==> config.mk <==
export PLATFORM = asap7
export DESIGN_NAME = spi_word_tx
export DESIGN_NICKNAME = d
export VERILOG_FILES = /design/src/rtl/mmaps_spi_pkg.sv /design/src/rtl/sync_edge.sv /design/src/rtl/spi_word_tx.sv
export SDC_FILE = /design/constraint.sdc
export NUM_CORES = 1
export LEC_CHECK = 0
export BUFFER_PORTS_ARGS = -buffer_cell BUFx2_ASAP7_75t_R
export CORE_MARGIN = 2.5
export CORE_UTILIZATION = 45
export CORNER = BC
export CTS_CLUSTER_DIAMETER = 5
export CTS_CLUSTER_SIZE = 20
export DETAILED_ROUTE_END_ITERATION = 16
export PLACE_DENSITY = 0.7
export SKIP_LAST_GASP = 1
export SYNTH_ARGS = -nofsm -noshare
export SYNTH_HDL_FRONTEND = slang
export SYNTH_SLANG_ARGS = --single-unit
==> constraint.sdc <==
# times in ps, capacitances in fF
create_clock -name sysclk -period 491 [get_ports sysclk]
set_input_delay 147.3 -clock sysclk [delete_from_list [all_inputs] [get_ports sysclk]]
set_output_delay 147.3 -clock sysclk [all_outputs]
set_load 1 [all_outputs]
==> src/rtl/mmaps_spi_pkg.sv <==
// Shared types and constants for the ring-buffer SPI readout path.
// State encoding for the word transmitter and default widths.
package mmaps_spi_pkg;

    typedef enum logic [2:0] {
        ST_IDLE,
        ST_FETCH,
        ST_LOADED,
        ST_SHIFT,
        ST_DONE
    } spi_tx_state_t;

    localparam int SPI_DATA_W_DEFAULT = 16;
    localparam int SPI_SYNC_MIN       = 2;

endpackage

==> src/rtl/sync_edge.sv <==
// Multi-flop synchroniser for an asynchronous pad signal.
// Provides the synchronised level plus one-cycle rise/fall pulses.
module sync_edge
    import mmaps_spi_pkg::*;
#(
    parameter int   STAGES  = SPI_SYNC_MIN,
    parameter logic RST_VAL = 1'b0
) (
    input  logic i_clk,
    input  logic i_rst_n,
    input  logic i_async,
    output logic o_level,
    output logic o_rise,
    output logic o_fall
);

    logic [STAGES-1:0] r_sync;
    logic              r_prev;

    always_ff @(posedge i_clk) begin
        if (!i_rst_n) begin
            r_sync <= {STAGES{RST_VAL}};
            r_prev <= RST_VAL;
        end else begin
            r_sync <= {r_sync[STAGES-2:0], i_async};
            r_prev <= r_sync[STAGES-1];
        end
    end

    assign o_level = r_sync[STAGES-1];
    assign o_rise  = r_sync[STAGES-1] & ~r_prev;
    assign o_fall  = ~r_sync[STAGES-1] & r_prev;

endmodule

==> src/rtl/spi_word_tx.sv <==
// SPI-slave word transmitter: fetches ring-buffer words and shifts
// them out MSB-first on MISO, pulsing SPI_done per completed word.
module spi_word_tx
    import mmaps_spi_pkg::*;
#(
    parameter int DATA_W      = SPI_DATA_W_DEFAULT,
    parameter int RD_LAT      = 1,
    parameter int SYNC_STAGES = 2
) (
    input  logic              sysclk,
    input  logic              rst_n,
    input  logic              rd_request,
    input  logic              ro_done_n,
    input  logic [DATA_W-1:0] rb_data,
    input  logic              spi_sck,
    input  logic              spi_cs_n,
    output logic              spi_miso,
    output logic              SPI_done,
    output logic              busy,
    output logic              underrun
);

    localparam int CNT_W   = $clog2(DATA_W + 1);
    localparam int FETCH_W = (RD_LAT > 0) ? $clog2(RD_LAT + 1) : 1;
    localparam int SYNC_N  = (SYNC_STAGES < SPI_SYNC_MIN) ?
                             SPI_SYNC_MIN : SYNC_STAGES;

    spi_tx_state_t      r_state;
    logic [FETCH_W-1:0] r_fetch_cnt;
    logic [CNT_W-1:0]   r_bit_cnt;
    logic [DATA_W-1:0]  r_shreg;
    logic [DATA_W-1:0]  r_hold;
    logic               r_done;
    logic               r_underrun;

    logic w_sck_lvl;
    logic w_sck_rise;
    logic w_sck_fall;
    logic w_cs_lvl;
    logic w_cs_assert;
    logic w_cs_deassert;
    logic w_cs_act;
    logic w_req;
    logic w_clk_act;
    logic w_last;
    logic w_unused;

    sync_edge #(
        .STAGES  (SYNC_N),
        .RST_VAL (1'b0)
    ) u_sync_sck (
        .i_clk   (sysclk),
        .i_rst_n (rst_n),
        .i_async (spi_sck),
        .o_level (w_sck_lvl),
        .o_rise  (w_sck_rise),
        .o_fall  (w_sck_fall)
    );

    // cs_n idles high so reset must not fabricate a deassert edge
    sync_edge #(
        .STAGES  (SYNC_N),
        .RST_VAL (1'b1)
    ) u_sync_cs (
        .i_clk   (sysclk),
        .i_rst_n (rst_n),
        .i_async (spi_cs_n),
        .o_level (w_cs_lvl),
        .o_rise  (w_cs_deassert),
        .o_fall  (w_cs_assert)
    );

    assign w_unused  = &{1'b0, w_sck_lvl, w_cs_assert};
    assign w_cs_act  = ~w_cs_lvl;
    assign w_req     = rd_request & ro_done_n;
    assign w_clk_act = w_sck_rise & w_cs_act;
    assign w_last    = (r_bit_cnt == CNT_W'(DATA_W - 1));

    always_ff @(posedge sysclk) begin
        if (!rst_n) begin
            r_state     <= ST_IDLE;
            r_fetch_cnt <= '0;
            r_bit_cnt   <= '0;
            r_shreg     <= '0;
            r_hold      <= '0;
            r_done      <= 1'b0;
            r_underrun  <= 1'b0;
        end else begin
            r_done <= 1'b0;

            if (w_cs_deassert) begin
                r_underrun <= 1'b0;
            end else if (w_clk_act && w_req &&
                         (r_state == ST_FETCH ||
                          r_state == ST_DONE)) begin
                r_underrun <= 1'b1;
            end

            if (!rd_request) begin
                r_state   <= ST_IDLE;
                r_bit_cnt <= '0;
            end else begin
                unique case (r_state)
                    ST_IDLE: begin
                        if (ro_done_n) begin
                            r_state     <= ST_FETCH;
                            r_fetch_cnt <= FETCH_W'(RD_LAT);
                        end
                    end
                    ST_FETCH: begin
                        if (!ro_done_n) begin
                            r_state <= ST_IDLE;
                        end else if (r_fetch_cnt == '0) begin
                            r_shreg   <= rb_data;
                            r_hold    <= rb_data;
                            r_bit_cnt <= '0;
                            r_state   <= ST_LOADED;
                        end else begin
                            r_fetch_cnt <= r_fetch_cnt - FETCH_W'(1);
                        end
                    end
                    ST_LOADED: begin
                        if (w_cs_deassert) begin
                            r_shreg   <= r_hold;
                            r_bit_cnt <= '0;
                        end else if (!ro_done_n) begin
                            r_state <= ST_IDLE;
                        end else if (w_clk_act) begin
                            r_state   <= ST_SHIFT;
                            r_bit_cnt <= CNT_W'(1);
                        end
                    end
                    ST_SHIFT: begin
                        // abort beats a coincident rise; word is resent
                        if (w_cs_deassert) begin
                            r_shreg   <= r_hold;
                            r_bit_cnt <= '0;
                            r_state   <= ST_LOADED;
                        end else begin
                            if (w_clk_act) begin
                                r_bit_cnt <= r_bit_cnt + CNT_W'(1);
                                if (w_last) begin
                                    r_state <= ST_DONE;
                                    r_done  <= 1'b1;
                                end
                            end
                            if (w_sck_fall) begin
                                r_shreg <= {r_shreg[DATA_W-2:0], 1'b0};
                            end
                        end
                    end
                    ST_DONE: begin
                        if (ro_done_n) begin
                            r_state     <= ST_FETCH;
                            r_fetch_cnt <= FETCH_W'(RD_LAT);
                        end else begin
                            r_state <= ST_IDLE;
                        end
                    end
                    default: r_state <= ST_IDLE;
                endcase
            end
        end
    end

    assign spi_miso = (r_state == ST_LOADED || r_state == ST_SHIFT) &&
                      w_cs_act && r_shreg[DATA_W-1];
    assign SPI_done = r_done;
    assign busy     = (r_state != ST_IDLE);
    assign underrun = r_underrun;

endmodule

Yosys cells after proc, flatten, opt, wreduce, memory -nomap -nowiden:

Index checks and enable logic that the tools add are counted.
W data, S select, Z words.

* equal/unequal tests: 18
* reduce and logical (&&, ||, !) cells: 19
* muxes and demuxes: 30
* add/sub/neg operators: 2
* bitwise gates (word level): 14

Operators by type and width (number)
* $mux W16: 5
* $pmux W16 S3: 1
* $mux W5: 7
* $mux W3: 9
* $reduce_and A6 Y1: 3
* $pmux W3 S5: 1
* $pmux W5 S3: 1
* $ne A3 B2 Y1 const B: 4
* $not A1 Y1: 9
* $ne A2 B2 Y1 const B: 4
* $reduce_and A4 Y1: 2
* $eq A3 B2 Y1 const B: 2
* $ne A3 B3 Y1 const B: 2
* $reduce_bool A3 Y1: 2
* $add A5 B1 Y5 const B: 1
* $and A1 B1 Y1: 5
* $eq A5 B4 Y1 const B: 1
* $mux W1: 5
* $reduce_or A5 Y1: 1
* $logic_and A1 B1 Y1: 4
* $ne A2 B1 Y1 const B: 2
* $reduce_or A2 Y1: 2
* $eq A3 B1 Y1 const B: 1
* $eq A3 B3 Y1 const B: 1
* 7 further kinds: 8

* output and inout port bits: 4
* flip-flop bits (word level): 49
* input bits: 22

Longest topological paths before layout:

* word-level depth: 7
* depth in mapped cells: 7
* depth with buffers taken out: 5

Hierarchy:

From an unflattened synthesis, not the netlist that was laid out.

* cells, all modules: 309
* area, all modules: 37.427 µm²

Modules (own cells, without submodules)
* spi_word_tx: cells each 289, area an instance 34.365 µm², instances 1
* sync_edge at u_sync_sck: cells each 10, area an instance 1.560 µm², instances 1
* sync_edge at u_sync_cs: cells each 10, area an instance 1.502 µm², instances 1

Worst setup path before layout:

OpenSTA, ideal clock, no wires.

* kind: input to register
* start: in ro_done_n
* end: reg r_shreg[15]
* buffers on the path: 1
* cell stages on the path: 6
* data arrival time: 267.9 ps
* path slack: 208.0 ps
* library setup time: 15.2 ps
* cells stage by stage: INVx1 -> OR4x1 -> AO221x2 -> BUFx6f -> NAND2x1 -> OA211x2

* cells in the longest elaborated chain, start to end: 2

RTL lines
* from (decl): line spi_word_tx.sv:13 `input logic ro_done_n,`
* $ne A2 B2 Y1 (no line)
* $reduce_and A6 Y1 (no line)
* to (signal assigned): line spi_word_tx.sv:114 `r_shreg <= rb_data;`
* to (signal assigned): line spi_word_tx.sv:124 `r_shreg <= r_hold;`
* to (signal assigned): line spi_word_tx.sv:136 `r_shreg <= r_hold;`
* to (decl): line spi_word_tx.sv:31 `logic [DATA_W-1:0] r_shreg;`

Every way passes these cells.
A chain may end at the register's enable or synchronous reset.

Final worst setup path:

* start: reg r_state[1]
* end: out spi_miso

* cells in the longest elaborated chain, start to end: 4
* elaborated cells between the ends (all ways): 5
* classes of those cells: 2 x eq/ne; 3 x reduce/logical

RTL lines
* from (decl): line spi_word_tx.sv:28 `spi_tx_state_t r_state;`
* from (signal assigned): line spi_word_tx.sv:81 `r_state <= ST_IDLE;`
* from (signal assigned): line spi_word_tx.sv:100 `r_state <= ST_IDLE;`
* from (signal assigned): line spi_word_tx.sv:106 `r_state <= ST_FETCH;`
* $eq A3 B2 Y1: line spi_word_tx.sv:166 `assign spi_miso = (r_state == ST_LOADED || r_state == ST_SHIFT) &&`
* $logic_or A1 B1 Y1 (*): line spi_word_tx.sv:166
* $logic_and A1 B1 Y1 (*): line spi_word_tx.sv:166
* $logic_and A1 B1 Y1 (*): line spi_word_tx.sv:167 `w_cs_act && r_shreg[DATA_W-1];`
* to (decl): line spi_word_tx.sv:17 `output logic spi_miso,`

Every way passes the cells marked *; elsewhere a longest branch is shown, timed or not.

==> summary.md <==
| Metric | Value |
|---|---|
| PostCTS Resize Cnt | `0` |
| N_diodes | `0` |
| M4 usage | `0.0148` |
| PortBufs | `25` |
| Max_cap viols | `0` |
| Setup bufs post-CTS | `0` |
| R2R cell count | `6` |
| Number of buffers and inverters on the critical path | `2` |
| Slew HR | `0.386` |
| Core area | `approximately 78 µm²` |
| M2 Resource Use GR | `0.0999` |
| Delay of the slowest cell on the worst path | `57 ps` |
| Arrival @ worst endpoint | `approximately 190 ps` |
| Total CTS buffers | `5` |
| Worst path slowest cell | `DFFHQNx1` |
| Ys flop type | `DFFHQNx1` |
| Synth Cell Area | `between 30 and 40 µm²` |
| Vias in the first global route | `roughly 2.3k` |
| PwrDens | `between 7000 and 8000 nW/µm²` |
| Fin Setup TNS | `0 ps` |
| Top delay family on crit path | `flip-flops` |
| First-pass GRT wire length | `1100 µm` |
| Routing usage on M3 | `0.0732` |
| Routability cong. | `between 0.5 and 0.6` |
| Outcome | `complete, no violations` |
| Worst R2R Start | `r_state[1]` |
| Worst Hold Path EP | `u_sync_cs.r_sync[1]` |
| Initial Utilization | `0.478` |
| Clock root buffer | `BUFx2` |
| TritonCTS clock tree | `done` |
| CP max FO | `7` |
| WL per Instance | `1.93 µm` |
| Final core utilization | `0.515` |
| Pre-antenna DRT Iters | `3` |
| Fin. max-slew vios | `0` |
| Synthesis Warnings | `1` |
| Hold Startpoint | `u_sync_cs.r_sync[0]` |
| Area delta synth->final | `7.63%` |
| Post-Place Cell Area | `just under 40 µm²` |
| Worst-skew pair later-pin latency | `42 ps` |
| Initial DRC count | `around 120` |
| Deepest clock path buffer count | `2` |
| Sequential share of the synthesized area | `0.383` |
| Gr usage total | `0.0417` |
| Post-layout min period | `338 ps` |
| Static Leak | `between 0.02 and 0.025 µW` |
| R2r setup slk | `~200 ps` |
| FMAX | `around 3.0 GHz` |
| Seq cells post-synth | `49` |
| Post-route ant nets | `0` |
| Post-synthesis cell count | `roughly 280` |
| Commonest non-fill, non-tap cell in the layout | `OA211x2` |
| Hpwl dp | `435 µm` |
| Post-cts hold buffer count | `0` |
| Placed cell count | `around 350` |
| CTS clk-pin slew, worst paths | `roughly 32 ps` |
| Vias | `approximately 2.6k` |
| RR Endpoint | `r_shreg[0]` |
| Setup-failing EPs final | `0` |
| Drt via density | `7.42` |
| Startpoint types | `flip-flop` |
| Element type at the critical path end | `output port` |
| Die ar. | `a little under 200 µm²` |
| Critical path depth | `4` |
| Chip Height | `14.1 µm` |
| Routed WL | `682 µm` |
| Worst setup path category | `flip-flop to output port` |
| Cell area after layout | `between 40 and 50 µm²` |
| Peak supply drop | `about 1.6 mV` |
| Std cell rows | `32` |
| IO Count | `26` |
| Most used routing layer | `M2` |
| Crit-path cells | `INVx1 -> AND2x2 -> AND3x1 -> BUFx2` |
| Commonest non-fill, non-tap cells in the layout | `OA211x2, DFFHQNx1, NAND2x1` |
| Tcrit/Tclk final | `0.688` |
| Asr flop ratio synth | `0` |
| Fin cells | `roughly 350` |
| Share of cells above drive strength 1 | `0.369` |
| GRT overflow | `0` |
| RSZ-0062 raised after global routing | `no` |
| Layout fillers | `402` |
| Hold Crit Depth | `1` |
| Worst clock skew | `3.60 ps` |
| CTS H-tree lvls | `2` |
| Remaining DRCs | `0` |
| Syn Nets | `around 300` |
| Required @ worst endpoint | `roughly 340 ps` |
| Die Wd | `about 14 µm` |
| Final Hold Violating Endpoints | `0` |
| Syn Area/Cell | `~0.13 µm²` |
| Clock Sinks | `between 40 and 50` |
| Netlist cell types | `29` |
| Worst Tran Pin Value | `between 150 and 200 ps` |
| HP Class | `flip-flop to flip-flop` |
| Largest net degree at the start of global routing | `42` |
| Fin nets | `about 310` |
-- final cells by class --
class	count	area, µm²	share of cell area
Multi-Input combinational cell	185	20.1	0.502
Sequential cell	49	14.3	0.356
Timing Repair Buffer	26	1.91	0.0476
Tap cell	64	1.87	0.0465
Inverter	22	0.962	0.0240
Clock buffer	8	0.948	0.0236
-- metrics by stage --
step | power (µW) | hold WS [ps] | setup WS, ps
after global placement | 201 | 30.4 | 138
after CTS | 292 | 32.0 | 155
after floorplan | 195 | 30.4 | 208
after detailed placement | 201 | 30.8 | 134
after global routing | 298 | 33.7 | 148
final | 290 | 32.0 | 153
-- synth_stat cells, drive strengths merged (2+ instances only) --
library cell,number,area [µm²]
AND2,10,0.875
AND3,14,1.24
AND4,5,0.510
AND5,2,0.233
AO21,19,1.69
AO221,5,0.744
AO32,5,0.583
AOI211,15,2.62
BUF,23,1.88
DFFHQN,49,14.3
INV,22,0.962
NAND2,37,3.24
NOR2,2,0.175
OA21,4,0.408
OA211,52,6.07
OR3,6,0.525
OR4,2,0.204
-- how the worst max path moves through the flow --
stage                  endpoint  slack (ps)        from
detailed placement    r_hold[6]         134   ro_done_n
finish                 spi_miso         153  r_state[1]
CTS                    spi_miso         155  r_state[1]
global route           spi_miso         148  r_state[1]
global placement      r_hold[8]         138   ro_done_n
floorplan           r_shreg[15]         208   ro_done_n
-- state kept, by name (all words and copies together), names as in the netlist --
register	flops
u_sync_cs.r_prev	1
underrun	1
r_shreg	16
r_fetch_cnt	1
u_sync_sck.r_sync	2
r_hold	16
SPI_done	1
r_state	3
u_sync_sck.r_prev	1
r_bit_cnt	5
u_sync_cs.r_sync	2
-- logic make-up after synthesis --
family                   count (synthesis)  synth area share
AO/OA/AOI/OAI                          103             0.338
AND/OR/NAND/NOR                         80             0.195
flip-flops                              49             0.383
buffers and inverters                   45            0.0763
XOR/XNOR                                 1           0.00430
adder cells (fa/ha/maj)                  1           0.00352
-- power breakdown --
group          total [µW]  internal [µW]  switching [µW]
Sequential            160            156            4.38
Combinational        35.3           18.3            17.0
Clock                94.8           46.2            48.6
Total                 290            220            70.0
-- layer usage --
metal	vias up	wire length [µm]
M7	-	0
M6	0	0
M5	0	25
M4	21	58
M3	133	312
M2	1423	286
M1	1048	-
(Power assumes the default switching activity.)
